$ cat src/rtl/data_ram_arbiter.sv
// data_ram_arbiter: two-port arbiter in front of a single-ported data RAM.
//
// Port 0 is the CPU memory stage; port 1 is the loader/debug port. Each grant
// cycle is one complete transfer. The RAM is driven combinationally from the
// granted port. Read data is registered, so reads have 1-cycle latency.
// When both ports request, the current owner keeps the RAM for up to MAX_BURST
// consecutive grants. After that, ownership passes to the other port.
//
// Ports:
//   i_Clk, i_Rst              clock, synchronous active-high reset
//   i_reqN, i_weN             transfer request, 1 = write / 0 = read
//   i_addrN, i_wdataN         byte address and write data
//   o_gntN                    transfer accepted this cycle
//   o_rdataN, o_rvalidN       registered read data and its valid pulse
//   o_errN                    misaligned-access pulse (cycle after the grant)
//   o_ram_ce/we/addr/wdata    RAM control, address and write data
//   i_ram_rdata               combinational RAM read data
//   o_busy                    arbiter is not idle
module data_ram_arbiter #(
    parameter int unsigned MAX_BURST = 4
) (
    input  logic        i_Clk,
    input  logic        i_Rst,
    input  logic        i_req0,
    input  logic        i_req1,
    input  logic        i_we0,
    input  logic        i_we1,
    input  logic [31:0] i_addr0,
    input  logic [31:0] i_addr1,
    input  logic [31:0] i_wdata0,
    input  logic [31:0] i_wdata1,
    output logic        o_gnt0,
    output logic        o_gnt1,
    output logic [31:0] o_rdata0,
    output logic [31:0] o_rdata1,
    output logic        o_rvalid0,
    output logic        o_rvalid1,
    output logic        o_err0,
    output logic        o_err1,
    output logic        o_ram_ce,
    output logic        o_ram_we,
    output logic [31:0] o_ram_addr,
    output logic [31:0] o_ram_wdata,
    input  logic [31:0] i_ram_rdata,
    output logic        o_busy
);

    localparam int unsigned CntW = $clog2(MAX_BURST + 1);
    localparam logic [CntW-1:0] CntMax = CntW'(MAX_BURST);

    typedef enum logic [1:0] {StIdle, StOwn0, StOwn1} state_e;

    state_e          state_q, state_d;
    logic [CntW-1:0] cnt_q, cnt_d;
    logic [31:0]     rdata0_q, rdata1_q;
    logic            rvalid0_q, rvalid1_q;
    logic            err0_q, err1_q;

    logic gnt0, gnt1;
    logic aligned0, aligned1;
    logic sel_we, sel_aligned;
    logic [31:0] sel_addr, sel_wdata;

    assign aligned0 = (i_addr0[1:0] == 2'b00);
    assign aligned1 = (i_addr1[1:0] == 2'b00);

    // Grant decision. Reset masks all grants, whatever the requests.
    always_comb begin
        gnt0 = 1'b0;
        gnt1 = 1'b0;
        if (!i_Rst) begin
            if (i_req0 && i_req1) begin
                case (state_q)
                    StOwn0: begin
                        if (cnt_q < CntMax) gnt0 = 1'b1;
                        else                gnt1 = 1'b1;
                    end
                    StOwn1: begin
                        if (cnt_q < CntMax) gnt1 = 1'b1;
                        else                gnt0 = 1'b1;
                    end
                    default: gnt0 = 1'b1;
                endcase
            end else begin
                gnt0 = i_req0;
                gnt1 = i_req1;
            end
        end
    end

    assign o_gnt0 = gnt0;
    assign o_gnt1 = gnt1;

    // RAM drive from the granted port. A misaligned access keeps its grant
    // but never enables the RAM, so a misaligned write cannot corrupt memory.
    assign sel_we      = gnt1 ? i_we1    : i_we0;
    assign sel_addr    = gnt1 ? i_addr1  : i_addr0;
    assign sel_wdata   = gnt1 ? i_wdata1 : i_wdata0;
    assign sel_aligned = gnt1 ? aligned1 : aligned0;

    always_comb begin
        o_ram_ce    = 1'b0;
        o_ram_we    = 1'b0;
        o_ram_addr  = 32'h0;
        o_ram_wdata = 32'h0;
        if (gnt0 || gnt1) begin
            o_ram_ce    = sel_aligned;
            o_ram_we    = sel_we & sel_aligned;
            o_ram_addr  = sel_addr;
            o_ram_wdata = sel_wdata;
        end
    end

    // Ownership and burst-count update.
    always_comb begin
        state_d = state_q;
        cnt_d   = cnt_q;
        if (gnt0) begin
            if (state_q == StOwn0) begin
                cnt_d = (cnt_q == CntMax) ? cnt_q : cnt_q + CntW'(1);
            end else begin
                state_d = StOwn0;
                cnt_d   = CntW'(1);
            end
        end else if (gnt1) begin
            if (state_q == StOwn1) begin
                cnt_d = (cnt_q == CntMax) ? cnt_q : cnt_q + CntW'(1);
            end else begin
                state_d = StOwn1;
                cnt_d   = CntW'(1);
            end
        end else begin
            state_d = StIdle;
            cnt_d   = '0;
        end
    end

    always_ff @(posedge i_Clk) begin
        if (i_Rst) begin
            state_q   <= StIdle;
            cnt_q     <= '0;
            rdata0_q  <= 32'h0;
            rdata1_q  <= 32'h0;
            rvalid0_q <= 1'b0;
            rvalid1_q <= 1'b0;
            err0_q    <= 1'b0;
            err1_q    <= 1'b0;
        end else begin
            state_q   <= state_d;
            cnt_q     <= cnt_d;
            rvalid0_q <= gnt0 && aligned0 && !i_we0;
            rvalid1_q <= gnt1 && aligned1 && !i_we1;
            err0_q    <= gnt0 && !aligned0;
            err1_q    <= gnt1 && !aligned1;
            if (gnt0 && aligned0 && !i_we0) rdata0_q <= i_ram_rdata;
            if (gnt1 && aligned1 && !i_we1) rdata1_q <= i_ram_rdata;
        end
    end

    // A pulse registered just before reset is asserted is dropped
    // while reset is held.
    assign o_rvalid0 = rvalid0_q & ~i_Rst;
    assign o_rvalid1 = rvalid1_q & ~i_Rst;
    assign o_err0    = err0_q & ~i_Rst;
    assign o_err1    = err1_q & ~i_Rst;
    assign o_rdata0  = rdata0_q;
    assign o_rdata1  = rdata1_q;
    assign o_busy    = (state_q != StIdle);

endmodule

$ cat config.mk
export PLATFORM = asap7
export DESIGN_NAME = data_ram_arbiter
export DESIGN_NICKNAME = d
export VERILOG_FILES = /design/src/rtl/data_ram_arbiter.sv
export SDC_FILE = /design/constraint.sdc
export NUM_CORES = 1
export LEC_CHECK = 0
export BUFFER_PORTS_ARGS = -buffer_cell BUFx4_ASAP7_75t_R
export CORE_MARGIN = 1
export CORE_UTILIZATION = 41
export CORNER = TC
export CTS_CLUSTER_DIAMETER = 5
export CTS_CLUSTER_SIZE = 20
export DETAILED_ROUTE_END_ITERATION = 10
export PLACE_DENSITY = 0.78
export SETUP_SLACK_MARGIN = 15.0
export SLEW_MARGIN = 0
export SYNTH_ARGS = -nofsm -noshare
export SYNTH_HDL_FRONTEND = slang
export SYNTH_SLANG_ARGS = --single-unit
$ cat constraint.sdc
# times in ps, capacitances in fF
create_clock -name i_Clk -period 283 [get_ports i_Clk]
set_clock_uncertainty 20 [all_clocks]
set_input_delay 28.3 -clock i_Clk [delete_from_list [all_inputs] [get_ports i_Clk]]
set_output_delay 28.3 -clock i_Clk [all_outputs]
set_load 0.5 [all_outputs]
# [Word-level counts from Yosys, hierarchy flattened]
# Index checks and enable logic that the tools add are counted.
[totals] output_inout_bits=137 input_bits=166 regBits=73
[classes] reduce_logical=16 n_eq_ne=5 muxes=25 bitwise_logic=6 magnitude_cmp=1 n_addsub=1
[op_table] operator="$mux W32" n=4
[op_table] operator="$mux W3" n=5
[op_table] operator="$mux W1" n=10
[op_table] operator="$mux W2" n=4
[op_table] operator="$logic_and A1 B1 Y1" n=7
[op_table] operator="$and A1 B1 Y1" n=5
[op_table] operator="$logic_not A1 Y1" n=4
[op_table] operator="$logic_not A2 Y1" n=2
[op_table] operator="$pmux W1 S2" n=2
[op_table] operator="$add A3 B1 Y3 const B" n=1
[op_table] operator="$eq A3 B3 Y1 const B" n=1
[op_table] operator="$lt A3 B3 Y1 const B" n=1
[op_table] operator="$ne A3 B3 Y1 const B" n=1
[op_table] operator="$eq A2 B1 Y1 const B" n=1
[op_table] operator="$eq A2 B2 Y1 const B" n=1
[op_table] operator="$ne A2 B2 Y1 const B" n=1
[op_table] operator="$reduce_and A2 Y1" n=1
[op_table] operator="$reduce_bool A2 Y1" n=1
[op_table] operator="$logic_or A1 B1 Y1" n=1
[op_table] operator="$not A1 Y1" n=1

# [Longest topological paths before layout]
# Gate-level depths: netlist of the first run.
[logic_depth] ltp_word=8 depth_mapped=8

# [Least setup slack after synthesis of the first run]
# No wires, ideal clock.
[synth_path] kind="reg2out" start="reg cnt_q[2]" end="out o_ram_addr[10]" slack_ps=-20.9 t_required_ps=234.7 stages_incl_launch_ff=9 n_path_buf=2 arrival_time_ps=255.6 cell_sequence="DFFHQNx1 -> INVx1 -> OA211x2 -> OR3x2 -> INVx4 -> BUFx12f -> BUFx12f -> AND2x4 -> OA21x2"
[synth_between] elab_chain_len=7
[synth_lines] element="start: declaration" line_no="54" text="logic [CntW-1:0] cnt_q, cnt_d;"
[synth_lines] element="start signal: assignment" line_no="150" text="cnt_q <= cnt_d;"
[synth_lines] element="$lt A3 B3 Y1 *" line_no="75, 79"
[synth_lines] element="$mux W1" line_no="75, 79"
[synth_lines] element="$pmux W1 S2" line_no="73" text="case (state_q)"
[synth_lines] element="$mux W1" line_no="72" text="if (i_req0 && i_req1) begin"
[synth_lines] element="$mux W1" line_no="71" text="if (!i_Rst) begin"
[synth_lines] element="$mux W32 or $logic_or A1 B1 Y1 (tied branches)" line_no="97, 106"
[synth_lines] element="$mux W32 *" line_no="106" text="if (gnt0 || gnt1) begin"
[synth_lines] element="end: declaration" line_no="42" text="output logic [31:0] o_ram_addr,"
# Every way passes the cells marked *; elsewhere a longest branch is shown, timed or not.

# [Worst setup path after layout of the first run]
[layout_path] start="reg state_q[1]" end="out o_ram_addr[30]"
[layout_between] elab_chain_len=6
[layout_lines] element="start: declaration" line_no="53" text="state_e state_q, state_d;"
[layout_lines] element="start signal: assignment" line_no="140" text="state_q <= StIdle;"
[layout_lines] element="start signal: assignment" line_no="149" text="state_q <= state_d;"
[layout_lines] element="$eq A2 B2 Y1 or $eq A2 B1 Y1 (tied branches)" line_no="73"
[layout_lines] element="$pmux W1 S2" line_no="73"
[layout_lines] element="$mux W1" line_no="72"
[layout_lines] element="$mux W1" line_no="71"
[layout_lines] element="$mux W32 or $logic_or A1 B1 Y1 (tied branches)" line_no="97, 106"
[layout_lines] element="$mux W32 *" line_no="106"
# Marked as above.

==> Flow_metrics.wiki, run 1 <==
{| class="wikitable"
! Metric !! Value
|-
| Flip-flop and latch count after synthesis || 73
|-
| Via/cell ratio || 6.21
|-
| Total instance count after detailed placement || 931
|-
| Last weighted congestion value of the routability-driven placer || 0.610
|-
| Cells after synthesis || 548
|-
| Final standard cell count with taps included and fillers excluded || 1046
|-
| Number of placed I/O pins || 303
|-
| Clock slew seen by the registers of the worst setup and hold paths || 27 ps
|-
| Number of violations reported at the end of detailed-routing iteration 0 || 121
|-
| Minimum period implied by the final worst setup slack || 394 ps
|-
| Initial Utilization || 42.3%
|-
| Number of warnings reported in the yosys synthesis log || 1
|-
| Global-route wire length before repair || 3380 um
|-
| DRT Pass-1 Iters || 4
|-
| Most frequent standard cell in the layout excluding fill and tap cells || BUFx4_ASAP7_75t_R
|-
| Overall die area || 210 um^2
|-
| Commonest cells after routing, fill and taps aside || BUFx4_ASAP7_75t_R (310), OA21x2_ASAP7_75t_R (131), AND2x2_ASAP7_75t_R (104)
|-
| Clk sink count || 73
|-
| MaxCap Viol Count || 0
|-
| CTS tree || built
|-
| Setup-failing EPs final || 131
|-
| Simple logic cell fraction of the synthesized area || 26.8%
|-
| Wire per inst || 2.12 um
|-
| Vias || 6495
|-
| Port buffer count || 302
|-
| Seq/Total Area, Yosys || 33.3%
|-
| Final HPWL DP || 1650 um
|-
| CTS Root Cell || BUFx4_ASAP7_75t_R
|-
| Maximum clock insertion buffer count || 2
|-
| Die outline width || 14.5 um
|-
| CP Capture Type || output port
|-
| Class of the tightest hold or removal check || in -> reg
|-
| Post-synthesis adder-cell area fraction || 0%
|-
| GRT Residual Overflow || 0
|-
| Arrival time at the worst endpoint || 346 ps
|-
| Post-synthesis compound-gate area fraction || 28.0%
|-
| Layout area overhead || 77.3%
|-
| Actual transition at the worst max-transition pin || 107 ps
|-
| Drt total wl || 2220 um
|-
| Setup slack of the most critical reg-to-reg path || -24 ps
|-
| Static power due to leakage || 0.142 uW
|-
| Largest family of logic cells by synthesized area || compound AO/OA/AOI/OAI gates
|-
| IR drop worst, VDD || 0.00355 V
|-
| Area of the mapped netlist || 63.9 um^2
|-
| Unrepaired setup endpoints after global routing || true
|-
| Kind of start point of the critical path || flop
|-
| Worst endpoint required time || 235 ps
|-
| Final WS setup || -111 ps
|-
| Class of the most critical setup path || reg -> out
|-
| Latest clock arrival within the worst-skew pair || 63 ps
|-
| Nets in the synthesized netlist || 714
|-
| XOR/XNOR Fraction of Synth Area || 0.251%
|-
| Num rows || 45
|-
| Final hold violation count || 0
|-
| Antenna Nets Post-Route || 0
|-
| CTS buffer count || 9
|-
| Max Freq || 2540 MHz
|-
| Largest net degree at the start of global routing || 49
|-
| Maximum net fanout on the critical path || 16
|-
| Per-instance average area after synthesis || 0.117 um^2
|-
| Chip height || 14.5 um
|-
| Final-stage net count || 1117
|-
| Post-synthesis cell type count || 25
|-
| Worst hold slack || 4.79 ps
|-
| Status || finished, violations left
|-
| Number of pins exceeding their max-slew limit in the final report || 0
|-
| H-Tree Level Count || 3
|-
| Core area || 151 um^2
|-
| Headroom to the max-slew limit || 66.5%
|-
| Violations in the final reports || setup timing
|-
| Diode insertion count for antenna repair || 0
|-
| Layout cell share with drive strength beyond 1 || 82.6%
|-
| Total global routing track utilization || 12.8%
|-
| Number of global-route vias before repair || 6678
|-
| Crit share post-route || 139%
|-
| Util after Layout || 75.1%
|-
| Drt drc || 0
|-
| Pwr/cell area || 7110 nW/um^2
|}
==> routing by layer <==
metal / wire length, um / GRT usage (%)
M2: 669 / 22.3
M3: 1020 / 25.2
M4: 347 / 9.09
M5: 183 / 6.37
M6: 0 / 0
M7: 0 / 0
==> kinds of logic after synthesis <==
family          Yosys count
flops                    73
xor+xnor                  1
buf+inv                 117
simple gates            187
compound gates          170
==> through the flow <==
| stage | total power, uW | area, um^2 | setup TNS, ps | setup slack (ps) |
|---|---|---|---|---|
| 2_1_floorplan | 434 | 66.6 | -996 | -17.5 |
| 3_3_place_gp | 544 | 99.2 | -2364 | -34.7 |
| 3_5_place_dp | 546 | 99.2 | -2726 | -37.4 |
| 4_1_cts | 802 | 112 | -7437 | -105 |
| 5_1_grt | 825 | 113 | -9031 | -121 |
| 6_report | 805 | 113 | -7819 | -111 |
==> critical path, cell delays in order, from the launching register on <==
cell                  delay (ps)
DFFHQNx1_ASAP7_75t_R          65
INVx2_ASAP7_75t_R             15
OA211x2_ASAP7_75t_R           34
OR3x2_ASAP7_75t_R             47
INVx4_ASAP7_75t_R             20
BUFx6f_ASAP7_75t_R            27
AND2x2_ASAP7_75t_R            24
OA21x2_ASAP7_75t_R            22
BUFx4_ASAP7_75t_R             23
==> cells in the mapped netlist <==
master / count / area share [%]
OA21x2_ASAP7_75t_R: 131 / 21
AND2x2_ASAP7_75t_R: 123 / 17
DFFHQNx1_ASAP7_75t_R: 73 / 33
INVx1_ASAP7_75t_R: 73 / 5.0
NAND2x1_ASAP7_75t_R: 34 / 4.7
OA211x2_ASAP7_75t_R: 34 / 6.2
BUFx2_ASAP7_75t_R: 26 / 3.0
AND2x4_ASAP7_75t_R: 10 / 2.3
BUFx3_ASAP7_75t_R: 7 / 0.96
BUFx6f_ASAP7_75t_R: 7 / 1.6
NOR2x1_ASAP7_75t_R: 7 / 0.96
OR4x1_ASAP7_75t_R: 4 / 0.64
AND4x1_ASAP7_75t_R: 3 / 0.48
OR3x1_ASAP7_75t_R: 3 / 0.41
AO22x1_ASAP7_75t_R: 2 / 0.41
BUFx12f_ASAP7_75t_R: 2 / 0.82
AND3x2_ASAP7_75t_R: 1 / 0.16
AO21x1_ASAP7_75t_R: 1 / 0.14
AO32x1_ASAP7_75t_R: 1 / 0.18
INVx2_ASAP7_75t_R: 1 / 0.091
INVx4_ASAP7_75t_R: 1 / 0.14
NAND3x1_ASAP7_75t_R: 1 / 0.25
OAI21x1_ASAP7_75t_R: 1 / 0.18
OR3x2_ASAP7_75t_R: 1 / 0.16
XOR2x2_ASAP7_75t_R: 1 / 0.25
==> final cells by class <==
cell class	count	area, um^2
timing repair buffer	434	45.3
multi-input combinational	358	38.3
fill	655	37.6
sequential	73	21.3
inverter	75	3.47
tap	90	2.62
clock buffer	13	1.75
clock inverter	3	0.525
==> flip-flops by register name, summed over array words and instances (netlist names) <==
name	flops
o_rdata0	32
o_rdata1	32
cnt_q	3
state_q	2
err0_q	1
err1_q	1
rvalid0_q	1
rvalid1_q	1
==> worst paths after layout <==
kind / depth (start not counted) / end / start
min reg2reg: 2 / o_rdata0[7]$_SDFFE_PP0P_ / o_rdata0[7]$_SDFFE_PP0P_
min: 4 / o_rdata0[20]$_SDFFE_PP0P_ / i_ram_rdata[20]
max: 8 / o_ram_addr[30] / state_q[1]$_SDFFE_PP0P_
max reg2reg: 9 / o_rdata0[17]$_SDFFE_PP0P_ / state_q[1]$_SDFFE_PP0P_
==> where the power goes <==
group	internal (uW)	leakage, uW	switching, uW
clock network	124	0.00270	120
logic	172	0.124	73.1
registers	312	0.0161	4.42
==> what timing repair did <==
item	in CTS	in global routing
endpoints found under the setup margin	135	139
gates cloned	8	0
setup buffers	17	6
hold buffers	72	2
resized for setup	63	14
endpoints found under the hold margin	67	2
pin swaps	13	6
Note: power is estimated with default switching activity, not from simulation.
==> run 2, diff against run 1 <==
--- a/config.mk
+++ b/config.mk
@@ -12,6 +12,7 @@
 export CTS_CLUSTER_DIAMETER = 5
 export CTS_CLUSTER_SIZE = 20
 export DETAILED_ROUTE_END_ITERATION = 10
+export HOLD_SLACK_MARGIN = 8.0
 export PLACE_DENSITY = 0.78
 export SETUP_SLACK_MARGIN = 15.0
 export SLEW_MARGIN = 0
==> run 2 against run 1 <==
The run still ends with setup timing unresolved. Via count rose by 0.40%. Wire length rose by 0.68%. Register-to-register slack improved by 3 ps. Flip-flop and latch count did not move. Combinational power barely moved. Cell count rose by 0.19%. Worst hold slack improved by 6.1 ps. Count of clock-buffer cells in the layout did not move. Critical path depth did not move. Non-clock buffer count rose by 2. Critical path type unchanged. Largest power group unchanged.
==> Flow_metrics.wiki, run 2 (synthesis results as in run 1) <==
{| class="wikitable"
! Metric !! Value
|-
| Pint || 608 uW
|-
| Crit share post-route || 139%
|-
| Overall power after layout || 806 uW
|-
| Class of the tightest hold or removal check || in -> reg
|-
| Delay of the slowest cell on the worst path || 60 ps
|-
| CTS buffer count || 9
|-
| Number of placed I/O pins || 303
|-
| Die outline width || 14.5 um
|-
| CP Capture Type || output port
|-
| Setup slack of the most critical reg-to-reg path || -21 ps
|-
| Port buffer count || 302
|-
| Chip height || 14.5 um
|-
| Kind of start point of the critical path || flop
|-
| Setup slack at placement || -37.4 ps
|-
| M4 wire len || 354 um
|-
| Static power due to leakage || 0.143 uW
|-
| CTS Root Cell || BUFx4_ASAP7_75t_R
|-
| Number of inserted filler cells in the final layout || 659
|-
| Core area || 151 um^2
|-
| Headroom to the max-slew limit || 67.5%
|-
| Global-route wire length before repair || 3390 um
|-
| Number of violations reported at the end of detailed-routing iteration 0 || 127
|-
| Seq pwr share || 39.3%
|-
| Drt drc || 0
|-
| Final hold violation count || 0
|-
| Overall die area || 210 um^2
|-
| M2 GRT Util || 22.2%
|-
| Arrival time at the worst endpoint || 345 ps
|-
| Layout cell share with drive strength beyond 1 || 82.7%
|-
| Switching part of the total || 24.5%
|-
| Antenna Nets Post-Route || 0
|-
| Maximum clock insertion buffer count || 2
|-
| R2R cell count || 9
|-
| Unrepaired setup endpoints after global routing || true
|-
| Critical-path cell with the highest stage delay || DFFHQNx1_ASAP7_75t_R
|-
| Clock power frac || 30.2%
|-
| Most frequent standard cell in the layout excluding fill and tap cells || BUFx4_ASAP7_75t_R
|-
| Routed wl M3 || 1020 um
|-
| Actual transition at the worst max-transition pin || 104 ps
|-
| Min-Delay Startpoint || i_addr1[1]
|-
| Total instance count after detailed placement || 931
|-
| Logic gate share of total power || 30.5%
|-
| Via/cell ratio || 6.22
|-
| Worst-path cell chain || INVx1, OA211x2, OR3x2, INVx4, BUFx6f, AND2x2, OA21x2, BUFx4
|-
| Setup-failing EPs final || 131
|-
| Violations in the final reports || setup timing
|-
| Summed area of non-filler cells in the final layout || 113 um^2
|-
| M3 track demand over resource || 25.2%
|-
| Wire per inst || 2.13 um
|-
| Drt total wl || 2240 um
|-
| Class of the most critical setup path || reg -> out
|-
| Area of placed instances || 99.2 um^2
|-
| Max Freq || 2540 MHz
|-
| End point of the most critical hold path || err1_q$_SDFF_PP0_
|-
| Total routed wire length on the M2 layer || 665 um
|-
| Switching power total || 197 uW
|-
| Pwr/cell area || 7100 nW/um^2
|-
| Number of pins exceeding their max-slew limit in the final report || 0
|-
| Status || finished, violations left
|-
| Final-stage net count || 1119
|-
| Vias || 6521
|-
| Total global routing track utilization || 12.8%
|-
| Worst r2r dst || o_rdata0[30]$_SDFFE_PP0P_
|-
| MaxCap Viol Count || 0
|-
| Final standard cell count with taps included and fillers excluded || 1048
|-
| Cell depth of the worst hold path || 5
|-
| Commonest cells after routing, fill and taps aside || BUFx4_ASAP7_75t_R (310), OA21x2_ASAP7_75t_R (131), AND2x2_ASAP7_75t_R (104)
|-
| Launch point of the worst reg-to-reg path || state_q[1]$_SDFFE_PP0P_
|-
| Area of the multi-input gates || 38.3 um^2
|-
| M4 Resource Use GR || 9.19%
|-
| Area occupied by registers || 21.3 um^2
|-
| Number of global-route vias before repair || 6693
|-
| Diode insertion count for antenna repair || 0
|-
| Layout area overhead || 77.5%
|-
| Latest clock arrival within the worst-skew pair || 63 ps
|-
| Clock slew seen by the registers of the worst setup and hold paths || 25 ps
|-
| Worst endpoint required time || 235 ps
|-
| Final WS setup || -111 ps
|-
| Largest net degree at the start of global routing || 49
|-
| Initial Utilization || 42.3%
|-
| Last weighted congestion value of the routability-driven placer || 0.610
|-
| H-Tree Level Count || 3
|-
| CTS tree || built
|-
| Maximum net fanout on the critical path || 16
|-
| Clk sink count || 73
|-
| Worst hold slack || 10.9 ps
|-
| Final HPWL DP || 1650 um
|-
| Minimum period implied by the final worst setup slack || 394 ps
|-
| GRT Residual Overflow || 0
|-
| Num rows || 45
|-
| IR drop worst, VDD || 0.00353 V
|-
| Highest-utilization routing layer at the global route stage || M3
|-
| DRT Pass-1 Iters || 4
|}
==> run 2: critical path, delay by kind of cell, from the launching register on <==
kind | cells | cell delay (ps)
flops | 1 | 60
buf+inv | 4 | 85
simple gates | 2 | 72
compound gates | 2 | 60
==> run 2: routing by layer <==
metal | vias to the layer above | share of wire, %
M2 | 3233 | 30
M6 | 0 | 0
M4 | 195 | 16
M1 | 2567 | -
M5 | 2 | 8.5
M7 | - | 0
M3 | 524 | 46
==> run 2: final cells by class <==
type	instances	share of cell area, %
well taps	90	2.31
multi-input cells	358	33.8
inverters	75	3.06
clock inverters	3	0.463
flip-flops and latches	73	18.8
clock buffers	13	1.54
repair buffers	436	40.0
==> run 2: what timing repair did <==
action / in CTS / in global routing
resized for setup: 63 / 14
hold buffers: 74 / 2
gates cloned: 8 / 0
setup endpoints to repair: 135 / 139
setup buffers: 17 / 6
pin swaps: 13 / 7
hold endpoints to repair: 67 / 2
==> run 2: worst max path at each step <==
stage	start	to	slack (ps)
floorplan	cnt_q[2]$_SDFF_PP0_	o_ram_addr[10]	-18
global placement	cnt_q[2]$_SDFF_PP0_	o_ram_addr[22]	-35
detailed placement	cnt_q[2]$_SDFF_PP0_	o_ram_addr[28]	-37
CTS	cnt_q[2]$_SDFF_PP0_	o_ram_addr[1]	-105
global route	cnt_q[2]$_SDFF_PP0_	o_ram_addr[30]	-121
finish	cnt_q[2]$_SDFF_PP0_	o_ram_addr[30]	-111
==> run 2: per-stage QoR <==
step / TNS (ps) / util, %
after global routing: -8979 / 75.2
after floorplan: -996 / -
final: -7694 / 75.2
after global placement: -2364 / 65.7
after CTS: -7437 / 74.6
after detailed placement: -2726 / 65.7
==> run 2: power by group through the flow <==
stage	Clock [uW]	Sequential [uW]	Combinational (uW)
6_report	243	316	246
5_1_grt	253	317	255
4_1_cts	243	316	243
3_5_place_dp	0	329	217
3_3_place_gp	0	329	215
2_1_floorplan	0	329	105
==> run 3, diff against run 2 <==
--- a/config.mk
+++ b/config.mk
@@ -6,16 +6,19 @@
 export NUM_CORES = 1
 export LEC_CHECK = 0
 export BUFFER_PORTS_ARGS = -buffer_cell BUFx4_ASAP7_75t_R
-export CORE_MARGIN = 1
-export CORE_UTILIZATION = 41
+export CELL_PAD_IN_SITES_DETAIL_PLACEMENT = 0
+export CELL_PAD_IN_SITES_GLOBAL_PLACEMENT = 1
+export CORE_MARGIN = 3
+export CORE_UTILIZATION = 29
 export CORNER = TC
 export CTS_CLUSTER_DIAMETER = 5
 export CTS_CLUSTER_SIZE = 20
 export DETAILED_ROUTE_END_ITERATION = 10
 export HOLD_SLACK_MARGIN = 8.0
-export PLACE_DENSITY = 0.78
+export PLACE_DENSITY_LB_ADDON = 0.1
 export SETUP_SLACK_MARGIN = 15.0
 export SLEW_MARGIN = 0
 export SYNTH_ARGS = -nofsm -noshare
 export SYNTH_HDL_FRONTEND = slang
 export SYNTH_SLANG_ARGS = --single-unit
+export TNS_END_PERCENT = 30
==> run 3 against run 2 <==
The flow still finishes with violations (setup timing). Worst hold slack better by 3.3 ps. Final area is 1.9% lower. Critical path depth is 1 lower. Register-to-register slack got worse by 8 ps. First-iteration DRC count decreased by 17%. Flip-flop and latch count did not move. Total power is 11% higher. Worst setup slack got worse by 5.8 ps.
==> Flow_metrics.wiki, run 3 (synthesis results as in run 1) <==
{| class="wikitable"
! Metric !! Value
|-
| Num rows || 54
|-
| Clk sink count || 73
|-
| Number of violations reported at the end of detailed-routing iteration 0 || 105
|-
| Overall power after layout || 894 uW
|-
| Layout cell share with drive strength beyond 1 || 79.2%
|-
| Initial Utilization || 29.6%
|-
| Bufs and invs on worst path || 3
|-
| Latest clock arrival within the worst-skew pair || 64 ps
|-
| Maximum clock insertion buffer count || 2
|-
| Class of the most critical setup path || reg -> out
|-
| Last weighted congestion value of the routability-driven placer || 0.548
|-
| Worst endpoint required time || 235 ps
|-
| GRT Residual Overflow || 0
|-
| DRT Pass-1 Iters || 3
|-
| Overall die area || 434 um^2
|-
| Port buffer count || 302
|-
| Setup_tns || -8162 ps
|-
| Delay of the slowest cell on the worst path || 62 ps
|-
| Die outline width || 20.8 um
|-
| Final HPWL DP || 2300 um
|-
| Violations in the final reports || setup timing
|-
| Maximum net fanout on the critical path || 22
|-
| Setup-failing EPs final || 115
|-
| Max Freq || 2500 MHz
|-
| CTS tree || built
|-
| Commonest cells after routing, fill and taps aside || BUFx4_ASAP7_75t_R (303), OA21x2_ASAP7_75t_R (131), AND2x2_ASAP7_75t_R (87)
|-
| Class of the tightest hold or removal check || in -> reg
|-
| Routed wl M3 || 1090 um
|-
| Status || finished, violations left
|-
| Drt drc || 0
|-
| Worst setup startpoint || cnt_q[2]$_SDFF_PP0_
|-
| CTS buffer count || 9
|-
| Total instance count after detailed placement || 948
|-
| Largest net degree at the start of global routing || 65
|-
| Wire per inst || 2.64 um
|-
| Area of placed instances || 98.6 um^2
|-
| Static power due to leakage || 0.134 uW
|-
| Actual transition at the worst max-transition pin || 167 ps
|-
| Area occupied by registers || 21.3 um^2
|-
| Final WS setup || -116 ps
|-
| IR drop worst, VDD || 0.00327 V
|-
| Number of global-route vias before repair || 6124
|-
| Global-route wire length before repair || 3830 um
|-
| Final-stage net count || 1105
|-
| Summed area of non-filler cells in the final layout || 111 um^2
|-
| H-Tree Level Count || 3
|-
| Chip height || 20.8 um
|-
| Headroom to the max-slew limit || 47.9%
|-
| Worst hold slack || 14.2 ps
|-
| Min-Delay Startpoint || i_ram_rdata[22]
|-
| Total routed wire length on the M2 layer || 850 um
|-
| Minimum period implied by the final worst setup slack || 399 ps
|-
| Number of inserted filler cells in the final layout || 1142
|-
| Worst-path cell chain || INVx1, OA211x2, OR3x2, BUFx5, AND2x2, OA21x2, BUFx4
|-
| Crit share post-route || 141%
|-
| Final standard cell count with taps included and fillers excluded || 1052
|-
| Number of pins exceeding their max-slew limit in the final report || 0
|-
| Pwr/cell area || 8040 nW/um^2
|-
| Drt total wl || 2780 um
|-
| Antenna Nets Post-Route || 0
|-
| Total global routing track utilization || 7.28%
|-
| Launch point of the worst reg-to-reg path || cnt_q[2]$_SDFF_PP0_
|-
| Layout area overhead || 74.0%
|-
| Number of placed I/O pins || 303
|-
| Top delay family on crit path || buffers and inverters
|-
| Vias || 6326
|-
| Critical-path cell with the highest stage delay || DFFHQNx1_ASAP7_75t_R
|-
| Via/cell ratio || 6.01
|-
| M4 wire len || 427 um
|-
| Diode insertion count for antenna repair || 0
|-
| Most frequent standard cell in the layout excluding fill and tap cells || BUFx4_ASAP7_75t_R
|-
| Area of the multi-input gates || 37.5 um^2
|-
| Final hold violation count || 0
|-
| Kind of start point of the critical path || flop
|-
| Arrival time at the worst endpoint || 351 ps
|-
| Clock slew seen by the registers of the worst setup and hold paths || 27 ps
|-
| Core area || 216 um^2
|-
| CTS Root Cell || BUFx4_ASAP7_75t_R
|-
| CP Capture Type || output port
|-
| Unrepaired setup endpoints after global routing || true
|-
| MaxCap Viol Count || 0
|}
run 3: cell types whose count changed in the layout (fill, tap and decap cells not counted), moves of 2 or more:
cell                 change
AND2x4_ASAP7_75t_R      +17
BUFx24_ASAP7_75t_R       +4
NAND2x2_ASAP7_75t_R     -32
BUFx4f_ASAP7_75t_R       -2
BUFx16f_ASAP7_75t_R      +2
BUFx2_ASAP7_75t_R        +2
BUFx3_ASAP7_75t_R        -2
NAND2x1_ASAP7_75t_R     +32
BUFx12f_ASAP7_75t_R     -13
AND2x2_ASAP7_75t_R      -17
BUFx4_ASAP7_75t_R        -7
AO22x1_ASAP7_75t_R       -2
AO22x2_ASAP7_75t_R       +2
BUFx6f_ASAP7_75t_R       +2
run 3: final timing paths:
kind	cells after the start	slack, ps	end
worst max register to register	8	-29	cnt_q[2]$_SDFF_PP0_
worst min register to register	2	47	o_rdata0[7]$_SDFFE_PP0P_
worst max-delay path	7	-116	o_ram_addr[7]
worst min-delay path	4	14	o_rdata1[22]$_SDFFE_PP0P_
run 3: cell type report:
| class | instances | area share, % |
|---|---|---|
| Multi-Input combinational cell | 358 | 33.7 |
| Tap cell | 108 | 2.83 |
| Timing Repair Buffer | 422 | 38.4 |
| Sequential cell | 73 | 19.1 |
| Clock inverter | 3 | 0.472 |
| Clock buffer | 13 | 2.40 |
| Inverter | 75 | 3.04 |
run 3: what timing repair did:
action	4_1_cts	5_1_grt
gates resized for setup	18	37
hold buffers	79	0
hold endpoints to repair	67	0
cloned	0	3
setup buffers	1	5
pin swaps	8	29
endpoints found under the setup margin	136	137
run 3: tightest hold or removal path: cells and delay by family:
| family | cells | cell delay (ps) |
|---|---|---|
| AOI/OAI and AO/OA | 1 | 30 |
| buffers and inverters | 3 | 57 |
run 3: metal layers:
layer  share of wire [%]  vias to the layer above  track usage (%)
M1                     -                     2539                -
M6                     0                        2                0
M7                     0                        -                0
M4                    15                      237             6.03
M2                    31                     3125             11.9
M5                    15                        4             5.78
M3                    39                      419             12.7
run 3: power breakdown:
group          internal, uW  switching (uW)  total, uW
logic                   176            75.0        251
registers               312            3.54        315
clock network           204             124        328
total                   692             202        894
run 3: through the flow:
step	worst slack [ps]	util, %
final	-116	51.6
after global routing	-127	51.6
after CTS	-113	50.2
after floorplan	-17.5	-
after detailed placement	-49.9	45.7
after global placement	-44.4	45.7
